--- src/rtl/approx_ks_add_scheduler.sv ---
// approx_ks_add_scheduler
//   Round-robin scheduler that shares one 16-bit approximate Kogge-Stone
//   adder among N_REQ requesters. The approximation boundary is at bit 8.
//   The pipeline has two stages: an operand register (S1), then the
//   combinational adder, then a result register (S2). Each result is tagged
//   with the ID of the requester that issued it.
//
//   Optional feature: define ERR_MONITOR_EN to add an exact reference adder.
//   It drives the err_flag and err_cnt outputs.
//
// Ports
//   clk, rst_n        clock (rising edge), asynchronous active-low reset
//   req_valid/ready   per-requester handshake; req_ready is a one-hot grant
//   req_a, req_b      16-bit operands, slice i = [16*i+15:16*i]
//   flush             synchronous clear of both pipeline stages
//   res_valid/ready   result handshake
//   res_sum           17-bit approximate sum (bit 16 = carry out)
//   res_id            requester index for res_sum
//   err_flag, err_cnt (ERR_MONITOR_EN) approx != exact, saturating count
module approx_ks_add_scheduler #(
  parameter int N_REQ = 4,
  parameter int ID_W  = 2
) (
  input  logic                 clk,
  input  logic                 rst_n,
  input  logic [N_REQ-1:0]     req_valid,
  output logic [N_REQ-1:0]     req_ready,
  input  logic [16*N_REQ-1:0]  req_a,
  input  logic [16*N_REQ-1:0]  req_b,
  input  logic                 flush,
  output logic                 res_valid,
  input  logic                 res_ready,
  output logic [16:0]          res_sum,
  output logic [ID_W-1:0]      res_id
`ifdef ERR_MONITOR_EN
  ,
  output logic                 err_flag,
  output logic [15:0]          err_cnt
`endif
);

  // Low byte: each bit sees only the generate of the bit below it.
  // High byte: exact, with carry-in a7&b7.
  function automatic logic [16:0] approx_add(input logic [15:0] a, input logic [15:0] b);
    logic [7:0] lo;
    logic [8:0] hi;
    lo[0] = a[0] ^ b[0];
    for (int i = 1; i < 8; i++) begin
      lo[i] = (a[i] ^ b[i]) ^ (a[i-1] & b[i-1]);
    end
    hi = {1'b0, a[15:8]} + {1'b0, b[15:8]} + {8'd0, a[7] & b[7]};
    return {hi, lo};
  endfunction

  logic [ID_W-1:0]  ptr_r;
  logic             run_r;
  logic             v1_r;
  logic [15:0]      a1_r;
  logic [15:0]      b1_r;
  logic [ID_W-1:0]  id1_r;

  logic             stall_s;
  logic             found_s;
  logic [ID_W-1:0]  win_s;
  logic [ID_W-1:0]  idx_s;
  logic [N_REQ-1:0] grant_s;
  logic             xfer_s;
  logic [15:0]      a_sel_s;
  logic [15:0]      b_sel_s;

  assign stall_s   = res_valid & ~res_ready;
  assign req_ready = grant_s;
  assign xfer_s    = |grant_s;

  // Round-robin search starting after the pointer. Grants are suppressed
  // until the first clock edge after reset.
  always_comb begin
    found_s = 1'b0;
    win_s   = '0;
    idx_s   = '0;
    grant_s = '0;
    for (int k = 1; k <= N_REQ; k++) begin
      idx_s = ID_W'((int'(ptr_r) + k) % N_REQ);
      if (!found_s && req_valid[idx_s]) begin
        found_s = 1'b1;
        win_s   = idx_s;
      end else begin
        found_s = found_s;
      end
    end
    if (found_s && !stall_s && !flush && run_r) begin
      grant_s[win_s] = 1'b1;
    end else begin
      grant_s = '0;
    end
  end

  // Select the winning requester's operands.
  always_comb begin
    a_sel_s = 16'd0;
    b_sel_s = 16'd0;
    for (int k = 0; k < N_REQ; k++) begin
      if (ID_W'(k) == win_s) begin
        a_sel_s = req_a[16*k +: 16];
        b_sel_s = req_b[16*k +: 16];
      end else begin
        a_sel_s = a_sel_s;
      end
    end
  end

  // Round-robin pointer and post-reset run flag.
  always_ff @(posedge clk or negedge rst_n) begin
    if (!rst_n) begin
      ptr_r <= ID_W'(N_REQ - 1);
      run_r <= 1'b0;
    end else begin
      run_r <= 1'b1;
      if (xfer_s) begin
        ptr_r <= win_s;
      end else begin
        ptr_r <= ptr_r;
      end
    end
  end

  // S1 operand register; holds while the output is stalled.
  always_ff @(posedge clk or negedge rst_n) begin
    if (!rst_n) begin
      v1_r  <= 1'b0;
      a1_r  <= 16'd0;
      b1_r  <= 16'd0;
      id1_r <= '0;
    end else if (flush) begin
      v1_r <= 1'b0;
    end else if (!stall_s) begin
      v1_r <= xfer_s;
      if (xfer_s) begin
        a1_r  <= a_sel_s;
        b1_r  <= b_sel_s;
        id1_r <= win_s;
      end
    end
  end

  // S2 result register; data only reloads when S1 carries a valid operation.
  always_ff @(posedge clk or negedge rst_n) begin
    if (!rst_n) begin
      res_valid <= 1'b0;
      res_sum   <= 17'd0;
      res_id    <= '0;
`ifdef ERR_MONITOR_EN
      err_flag  <= 1'b0;
`endif
    end else if (flush) begin
      res_valid <= 1'b0;
    end else if (!stall_s) begin
      res_valid <= v1_r;
      if (v1_r) begin
        res_sum  <= approx_add(a1_r, b1_r);
        res_id   <= id1_r;
`ifdef ERR_MONITOR_EN
        err_flag <= approx_add(a1_r, b1_r) != ({1'b0, a1_r} + {1'b0, b1_r});
`endif
      end
    end
  end

`ifdef ERR_MONITOR_EN
  // Count accepted mismatching results. A flush cancels acceptance.
  always_ff @(posedge clk or negedge rst_n) begin
    if (!rst_n) begin
      err_cnt <= 16'd0;
    end else if (res_valid && res_ready && !flush && err_flag && (err_cnt != 16'hFFFF)) begin
      err_cnt <= err_cnt + 16'd1;
    end else begin
      err_cnt <= err_cnt;
    end
  end
`endif

endmodule
--- config.mk ---
export PLATFORM = ihp-sg13g2
export DESIGN_NAME = approx_ks_add_scheduler
export DESIGN_NICKNAME = d
export VERILOG_FILES = /design/src/rtl/approx_ks_add_scheduler.sv
export SDC_FILE = /design/constraint.sdc
export NUM_CORES = 1
export LEC_CHECK = 0
export BUFFER_PORTS_ARGS = -buffer_cell sg13g2_buf_4
export CORE_ASPECT_RATIO = 0.6
export CORE_UTILIZATION = 40
export CTS_CLUSTER_DIAMETER = 50
export DETAILED_ROUTE_END_ITERATION = 10
export GPL_TIMING_DRIVEN = 0
export HOLD_SLACK_MARGIN = 0.12
export PLACE_DENSITY_LB_ADDON = 0.2
export SLEW_MARGIN = 20
export SYNTH_ARGS = -nofsm -noshare
export SYNTH_HDL_FRONTEND = slang
export SYNTH_SLANG_ARGS = --single-unit
export TNS_END_PERCENT = 30
--- constraint.sdc ---
create_clock -name clk -period 1.2 [get_ports clk]
set_input_delay 0 -clock clk [delete_from_list [all_inputs] [get_ports clk]]
set_output_delay 0 -clock clk [all_outputs]
set_load 0.01 [all_outputs]
==> results of run 1 <==
metal layers:
metal   vias up  GRT usage  part of all wire
Metal5        -          0                 0
Metal4        0    0.00335             0.040
Metal1     1927          -                 -
Metal3      131      0.177              0.43
Metal2     1943      0.277              0.53
synthesized netlist by cell type (5+ instances only):
master | instances | area share
mux4_1 | 32 | 0.18
buf_2 | 8 | 0.011
mux2_1 | 35 | 0.095
a221oi_1 | 6 | 0.013
or2_1 | 5 | 0.0068
buf_8 | 6 | 0.021
nand2_1 | 36 | 0.039
nor2_1 | 16 | 0.017
a22oi_1 | 5 | 0.0082
xnor2_1 | 23 | 0.050
nand3_1 | 7 | 0.0095
dfrbpq_1 | 58 | 0.43
buf_4 | 6 | 0.013
nor2b_1 | 6 | 0.0082
o21ai_1 | 23 | 0.031
inv_1 | 8 | 0.0065
cells in the final DEF, fill, tap and decap left out, types with 2 or more instances in the layout:
cell and count:
nor2_2 3, o21ai_1 23, a221oi_1 6, and2_1 3, nand2b_1 4, buf_16 25, inv_1 14, xnor2_1 23
nand3_1 7, nand2_2 2, nor2_1 13, nor2b_1 5, dfrbpq_1 52, buf_1 22, mux2_1 35, nand2_1 34
or2_1 5, mux4_1 32, buf_8 18, xor2_1 4, a21o_1 3, buf_2 12, buf_4 167, a22oi_1 5
nor2b_2 2, dfrbpq_2 6, a21oi_1 2, dlygate4sd3_1 129, nor3_1 2, or3_1 2
layout make-up:
type,count,area [sq um],area share
Tie cell,1,7.26,0.000569
Buffer,22,397,0.0311
Inverter,8,43.5,0.00341
Clock buffer,17,749,0.0587
Sequential cell,58,2850,0.223
Clock inverter,6,32.7,0.00256
Multi-Input combinational cell,224,3470,0.272
Timing Repair Buffer,334,5210,0.408
tightest hold or removal path: stages:
cell,delay [ns]
buf_4,0.07
mux4_1,0.19
mux2_1,0.11
what timing repair did:
action                                 in CTS  in global routing
pin swaps                                   7                 11
hold buffers                              107                 22
setup buffers                              12                 10
gates resized for setup                    57                 27
setup endpoints to repair                  50                 54
endpoints found under the hold margin      35                 22
power breakdown:
group | internal [mW] | total (mW) | switching, mW
Clock | 2.01 | 2.76 | 0.759
Sequential | 3.83 | 4.33 | 0.494
Combinational | 3.43 | 5.58 | 2.15
Total | 9.27 | 12.7 | 3.40
sequential cells by signal, summed over array words and instances, names as in the netlist:
signal	cells
a1_r	16
b1_r	16
id1_r	2
ptr_r	2
res_id	2
res_sum	17
res_valid	1
run_r	1
v1_r	1
worst max path at each step:
stage               startpoint      endpoint  slack [ns]  cells past startpoint
detailed placement    ptr_r[0]      a1_r[14]       -0.79                     10
global placement      ptr_r[0]       b1_r[7]       -0.05                      7
CTS                   ptr_r[0]  req_ready[3]       -0.13                     10
global route          ptr_r[0]  req_ready[3]       -0.18                     10
finish                ptr_r[0]       a1_r[4]       -0.14                     10
floorplan             ptr_r[0]      b1_r[10]        0.09                      7
kinds of logic (layout without fill, tap and decap cells):
kind of cell	count (synthesis)	in the layout	share of synthesized area
AND/OR/NAND/NOR	89	89	0.115
multiplexers	68	68	0.282
flip-flops	58	58	0.427
AO/OA/AOI/OAI	40	40	0.0624
buffers and inverters	30	387	0.0540
XOR/XNOR	27	27	0.0589
other	1	1	0.00109
==> impl_metrics.ini, run 1 <==
[sta]
max_freq_mhz = 749
tns_ns = -2.13
worstMarginPinSlew_ns = 0.296
slew_viol_final = 0
period_needed_ns = 1.34
hold_viol = 0
fin_worst_skew_ns = 0.00469
drv_fanout = 1
rsz0062_at_grt = yes
finalCritPeriodShare = 1.11
relSlewSlack = 0.882
setup_violations = 32
whs_ns = 0.144
layout_setup_ws_ns = -0.136

[synth]
synthCells = 313
syn_area_per_cell_sq_um = 21.3
ys_seq_area_frac = 0.427
syn-cell-area_sq_um = 6650
synth_cell_types = 34
synth-seq-cells = 58
ys.flop_type = dfrbpq_1
syn_nets = 449
yosys_warnings = 1

[critical_path]
rrSetupSlack_ns = -0.14
r2r_end = a1_r[4]
r2r_start = ptr_r[0]
path_max_fanout = 8
required_ns = 1.37
cp-start-kind = flop
path_delay_family = buffers and inverters
cpPeakStageDelay_ns = 0.23
cp-end-kind = flop
ff2ff_path_depth = 10
crit_slowest_cell = mux4_1
crit_path_cell_trace = and2_1 > o21ai_1 > nand3_1 > buf_2 > buf_2 > buf_8 > buf_16 > buf_16 > mux4_1 > mux2_1
critPathKind = flop to flop
path_buf_inv = 5
arrival_ns = 1.51

[cts]
clk_pin_slew_ns = 0.03
insertion_delay_ns = 0.29
cts.sinks = 58
ctsLongestPathBuffers = 2
cts-root-buf = buf_8
h-tree-depth = 4
cts_made_buffers = 17
cts_tree = done

[die]
io_pins = 160
dieArea_sq_um = 27200
taps = 0
core_region_area_sq_um = 16300
initial_core_util = 0.408
dieHeight_microns = 135
dieWidth_microns = 202
rows = 26

[grt]
track_usage = 0.112
grt_pass1_wl_mm = 32.3
grt_pass1_vias = 4050
grt_antenna_before_repair = 0
grt_max_degree = 17
overflow = 0

[hold_path]
hold_class = input pin to flop
holdPathEnd = b1_r[3]
hold_start = req_b[3]
hold_depth = 3

[placed_design]
numPortBuffers = 159
dp_hpwl_mm = 15.4
post-place-cells = 496
gp_congestion = 0.571
dp_slack_ns = -0.790
placed_area_sq_um = 9140

[detailed_routing]
wire_per_inst_microns = 36.0
wl_metal3_mm = 10.4
drt-metal2-wl_mm = 12.7
vias = 4001
drt_iter0_markers = 207
viasPerCell = 5.97
dr_wl_metal4_microns = 956
wirelength_mm = 24.1
drc_errors = 0
ant_nets = 0
drt_pass1_iterations = 4

[power_and_ir_drop]
power_leakage_nw = 409
p_per_area_nw_per_um2 = 993
ir_drop_uv = 25400
power_mw = 12.7

[final_layout]
drive_gt1_frac = 0.357
final_nets = 802
postLayoutCellArea_sq_um = 12800
fillers = 521
area_growth_pct = 91.9
final_util = 0.782
final_cells = 670
antennaDiodeCount = 0

[job]
drv_cap = 0

[outcome]
status = finished with violations
violations = fanout limit, setup timing
No activity file was read; power rests on OpenSTA's default activity.
==> inputs of run 2 (changes only) <==
--- a/config.mk
+++ b/config.mk
@@ -5,14 +5,16 @@
 export SDC_FILE = /design/constraint.sdc
 export NUM_CORES = 1
 export LEC_CHECK = 0
+export ABC_AREA = 1
 export BUFFER_PORTS_ARGS = -buffer_cell sg13g2_buf_4
-export CORE_ASPECT_RATIO = 0.6
+export CORE_ASPECT_RATIO = 0.5
 export CORE_UTILIZATION = 40
 export CTS_CLUSTER_DIAMETER = 50
 export DETAILED_ROUTE_END_ITERATION = 10
 export GPL_TIMING_DRIVEN = 0
 export HOLD_SLACK_MARGIN = 0.12
 export PLACE_DENSITY_LB_ADDON = 0.2
+export RECOVER_POWER = 50
 export SLEW_MARGIN = 20
 export SYNTH_ARGS = -nofsm -noshare
 export SYNTH_HDL_FRONTEND = slang
==> run 2 against run 1 <==
  * The flow still finishes with violations (fanout limit, setup timing)
  * Routed wire length rose by 40%
  * First-iteration DRC count rose to 3.0 times the previous value
  * Fmax is 33% lower
  * Largest cell class unchanged
==> impl_metrics.ini, run 2 <==
[detailed_routing]
wirelength_mm = 33.7
viasPerCell = 6.50
drt_iter0_markers = 615
drc_errors = 0
drt_pass1_iterations = 5
wire_per_inst_microns = 38.0
vias = 5766
ant_nets = 0

[final_layout]
final_cells = 887
final_nets = 1010
top_register = res_sum
reg_top3 = res_sum (17), a1_r (16), b1_r (16)
postLayoutCellArea_sq_um = 14000
mostFrequentLayoutCells = buf_4, dlygate4sd3_1, nand2_1
drive_gt1_frac = 0.381
final_util = 0.891
largest_reg_flops = 17
antennaDiodeCount = 0
area_growth_pct = 113
layout_commonest_cell = buf_4

[critical_path]
arrival_ns = 2.17
required_ns = 1.37
path_max_fanout = 8
cp-end-kind = flop
cp_common_cell = buf_8
cpPeakStageDelay_ns = 0.19
crit_path_cell_trace = buf_8 > o21ai_1 > nor2_2 > a21oi_2 > buf_2 > nand2b_2 > o21ai_1 > nand2_1 > nand2_2 > buf_8 > nor2_2 > buf_2 > buf_8 > nand2_1 > nand3_1 > nor3_2 > nor2_1
path_delay_family = simple AND/OR/NAND/NOR gates
crit_slowest_cell = dfrbpq_2
cp-start-kind = flop
critPathKind = flop to flop
path_buf_inv = 5

[synth]
ys.flop_type = dfrbpq_1
ys_seq_area_frac = 0.432
synth.top_cell.area_share = 0.432
yosys_warnings = 1
muxShareOfSynthArea = 0.00276
syn_area_per_cell_sq_um = 13.5
synth_comb_area_leader = simple AND/OR/NAND/NOR gates
syn-cell-area_sq_um = 6580
synth_top_area_cell = dfrbpq_1
synth_cell_types = 29
synth-seq-cells = 58
synth_compound_area_frac = 0.102
synthCells = 487
synth_xor_area_frac = 0.0640
synthSimpleGateAreaFrac = 0.327
syn_nets = 623
synth_area_leaders = dfrbpq_1, nand2_1, nor2_1
synth_most_common_cell = nand2_1
synth_commonest_cells = nand2_1, nor2_1, dfrbpq_1

[sta]
worstMarginPinSlew_ns = 0.279
tns_ns = -27.94
max_freq_mhz = 500
drv_fanout = 1
rsz0062_at_grt = yes
relSlewSlack = 0.889
finalCritPeriodShare = 1.67
fin_worst_skew_ns = 0.00652
setup_violations = 46
layout_setup_ws_ns = -0.800
period_needed_ns = 2.00
slew_viol_final = 0
hold_viol = 0

[placed_design]
gp_congestion = 0.575
placed_area_sq_um = 9150
numPortBuffers = 159
dp_hpwl_mm = 15.6
post-place-cells = 679

[outcome]
status = finished with violations
violations = fanout limit, setup timing

[cts]
cts_tree = done
cts.sinks = 58
cts_made_buffers = 17
clk_pin_slew_ns = 0.03
ctsLongestPathBuffers = 2
h-tree-depth = 4
cts-root-buf = buf_8
insertion_delay_ns = 0.29

[grt]
grt_antenna_before_repair = 0
overflow = 0
grt_pass1_vias = 5163
grt_pass1_wl_mm = 41.0
track_usage = 0.137
grt_max_degree = 17

[die]
dieArea_sq_um = 27200
taps = 0
dieWidth_microns = 216
io_pins = 160
dieHeight_microns = 126
initial_core_util = 0.418
rows = 23
core_region_area_sq_um = 15700

[job]
drv_cap = 0

[hold_path]
hold_class = input pin to flop
[run 2: layer usage]
| layer | global-route usage | wire length [microns] | vias up |
|---|---|---|---|
| Metal2 | 0.374 | 16200 | 2795 |
| Metal4 | 0.0249 | 5140 | 16 |
| Metal1 | - | - | 2409 |
| Metal3 | 0.180 | 12300 | 546 |
| Metal5 | 0 | 100 | - |
[run 2: cells by family after synthesis]
group | Yosys count
AOI/OAI and AO/OA | 70
xor gates and xnor gates | 29
buffers and inverters | 59
DFF | 58
muxes | 1
other | 1
and+or+nand+nor | 269
[run 2: worst min-delay path: cells and delay by family]
family | cells | cell delay [ns]
compound gates | 1 | 0.07
buf+inv | 1 | 0.07
simple gates | 2 | 0.27
[run 2: through the flow]
step                worst slack (ns)  hold slack, ns
detailed placement             -1.06           0.140
finish                        -0.800           0.199
global route                  -0.907           0.197
global placement              -0.519           0.139
CTS                           -0.645          0.0904
floorplan                     -0.214          0.0527
[run 2: area by class of cell]
cell class	count	area, sq um
buffer	21	528
sequential	58	2850
timing repair buffer	371	5920
tie	1	7.26
multi-input combinational	369	3640
clock buffer	26	815
fill	343	1710
inverter	35	229
clock inverter	6	32.7
[run 2: worst paths after layout]
path                                  start           to  slack [ns]  cells after the start
worst min register to register  res_sum[15]  res_sum[15]        0.30                      2
worst max-delay path               ptr_r[0]     b1_r[15]       -0.80                     17
max in group asynchronous             rst_n     ptr_r[0]        0.41                      4
worst max register to register     ptr_r[0]     b1_r[15]       -0.80                     17
worst min-delay path              req_a[32]      a1_r[0]        0.20                      4
min in group asynchronous             rst_n     a1_r[13]        0.46                      3
[run 2: repair_timing]
item	in CTS	in global routing
setup endpoints to repair	45	56
endpoints found under the hold margin	37	0
setup buffers	32	20
hold buffers	129	0
gates resized for setup	139	79
pin swaps	23	39
Power of run 2 is not shown: default switching activity piles up to over one toggle a cycle in this logic, so the estimate is an artifact.
==> inputs of run 3 (changes only) <==
--- a/config.mk
+++ b/config.mk
@@ -13,6 +13,7 @@
 export DETAILED_ROUTE_END_ITERATION = 10
 export GPL_TIMING_DRIVEN = 0
 export HOLD_SLACK_MARGIN = 0.12
+export MAX_ROUTING_LAYER = Metal4
 export PLACE_DENSITY_LB_ADDON = 0.2
 export RECOVER_POWER = 50
 export SLEW_MARGIN = 20
==> run 3 against run 2 <==
  * Fmax up 4.6%
  * Worst setup slack better by 0.089 ns
  * The flow still finishes with violations (fanout limit, setup timing)
  * Utilization decreased by 0.38 points
  * Routed wire length down 1.3%
  * Hold slack worse by 0.070 ns
  * Cell count decreased by 0.23%
  * Clock-buffer cell count is the same
==> impl_metrics.ini, run 3 (same netlist as run 2, synthesis figures left out) <==
[outcome]
status = finished with violations
violations = fanout limit, setup timing

[sta]
tns_ns = -26.02
layout_setup_ws_ns = -0.711
finalCritPeriodShare = 1.59
slew_viol_final = 0
setup_violations = 46
period_needed_ns = 1.91
relSlewSlack = 0.892
hold_viol = 0
worstMarginPinSlew_ns = 0.272
drv_fanout = 1
max_freq_mhz = 523
whs_ns = 0.129
rsz0062_at_grt = yes
fin_worst_skew_ns = 0.00995

[die]
initial_core_util = 0.418
rows = 23
io_pins = 160
dieHeight_microns = 126
taps = 0
dieWidth_microns = 216
core_region_area_sq_um = 15700
dieArea_sq_um = 27200

[final_layout]
drive_gt1_frac = 0.371
area_growth_pct = 112
reg_top3 = res_sum (17), a1_r (16), b1_r (16)
fillers = 347
mostFrequentLayoutCells = buf_4, dlygate4sd3_1, nand2_1
top_register = res_sum
multiInputGateArea_sq_um = 3610
largest_reg_flops = 17
final_nets = 1008
layout_commonest_cell = buf_4
layout.area.seq_sq_um = 2850
antennaDiodeCount = 0

[critical_path]
required_ns = 1.37
cp-end-kind = flop
cp-start-kind = flop
arrival_ns = 2.08
crit_slowest_cell = nor2_2
critPathKind = flop to flop
path_max_fanout = 8
crit_path_cell_trace = buf_8 > buf_16 > o21ai_1 > a21oi_2 > buf_2 > nand2b_2 > buf_1 > nand3_1 > nand2_2 > inv_2 > nor2_2 > buf_4 > buf_8 > a22oi_1 > nand3_1 > nor2b_1
cpPeakStageDelay_ns = 0.21

[detailed_routing]
drt_pass1_iterations = 4
ant_nets = 0
vias = 5757
wirelength_mm = 33.3
wire_per_inst_microns = 37.6
viasPerCell = 6.51
drt_iter0_markers = 581
drc_errors = 0

[grt]
grtUsagemetal3 = 0.180
track_usage = 0.192
overflow = 0
grt_max_degree = 17
grt_pass1_vias = 5227
grt_antenna_before_repair = 0
busiest_layer = Metal2
use_metal4 = 0.0261
grt_pass1_wl_mm = 41.2
global_route.usage.metal2 = 0.374

[cts]
cts-root-buf = buf_8
cts_made_buffers = 17
cts.sinks = 58
cts_tree = done
insertion_delay_ns = 0.29
clk_pin_slew_ns = 0.03
h-tree-depth = 4
ctsLongestPathBuffers = 2

[hold_path]
hold_class = input pin to flop

[placed_design]
dp_hpwl_mm = 15.6
dp_slack_ns = -1.06
numPortBuffers = 159
gp_congestion = 0.721

[job]
drv_cap = 0
run 3: cell count changes in the layout (fill, tap and decap cells not counted), sizes merged:
cell,change
buf,-2
run 3: worst paths after layout:
check,startpoint,to,slack [ns],cells after the start
worst max register to register,ptr_r[0],a1_r[14],-0.71,16
worst min register to register,res_sum[15],res_sum[15],0.30,2
max in group asynchronous,rst_n,b1_r[4],0.43,4
worst min-delay path,req_a[32],a1_r[0],0.13,4
min in group asynchronous,rst_n,a1_r[11],0.44,3
worst max-delay path,ptr_r[0],a1_r[14],-0.71,16
run 3: per-layer routing:
| layer | routed length, microns | share of wire | vias to the layer above |
|---|---|---|---|
| Metal1 | - | - | 2408 |
| Metal2 | 16100 | 0.48 | 2770 |
| Metal3 | 11900 | 0.36 | 579 |
| Metal4 | 5320 | 0.16 | 0 |
| Metal5 | 0 | 0 | - |
run 3: area by class of cell:
cell class,instances,share of cell area
plain buffers,21,0.0369
tie cells,1,0.000520
clock inverters,6,0.00234
flip-flops and latches,58,0.204
inverters,35,0.0160
clock buffers,26,0.0583
repair buffers,369,0.423
multi-input cells,369,0.259
run 3: through the flow:
step                cell area, sq um  cells   util
global placement                8910    646  0.567
global route                   14000    885  0.888
detailed placement              9150    679  0.582
finish                         14000    885  0.888
CTS                            13300    870  0.846
floorplan                       6610    487      -
run 3: what timing repair did:
action                                  4_1_cts  5_1_grt
hold buffers                                129        0
resized for setup                           139       69
hold endpoints to repair                     37        0
endpoints found under the setup margin       45       56
pin swaps                                    23       35
setup buffers                                32       18
cloned                                        0        0
run 3: critical path, delay by kind of cell (launching register included):
kind,cells,cell delay (ns)
compound gates,3,0.34
flops,1,0.19
simple gates,6,0.62
buf+inv,7,0.64
Power of run 3 is left out for the same reason.
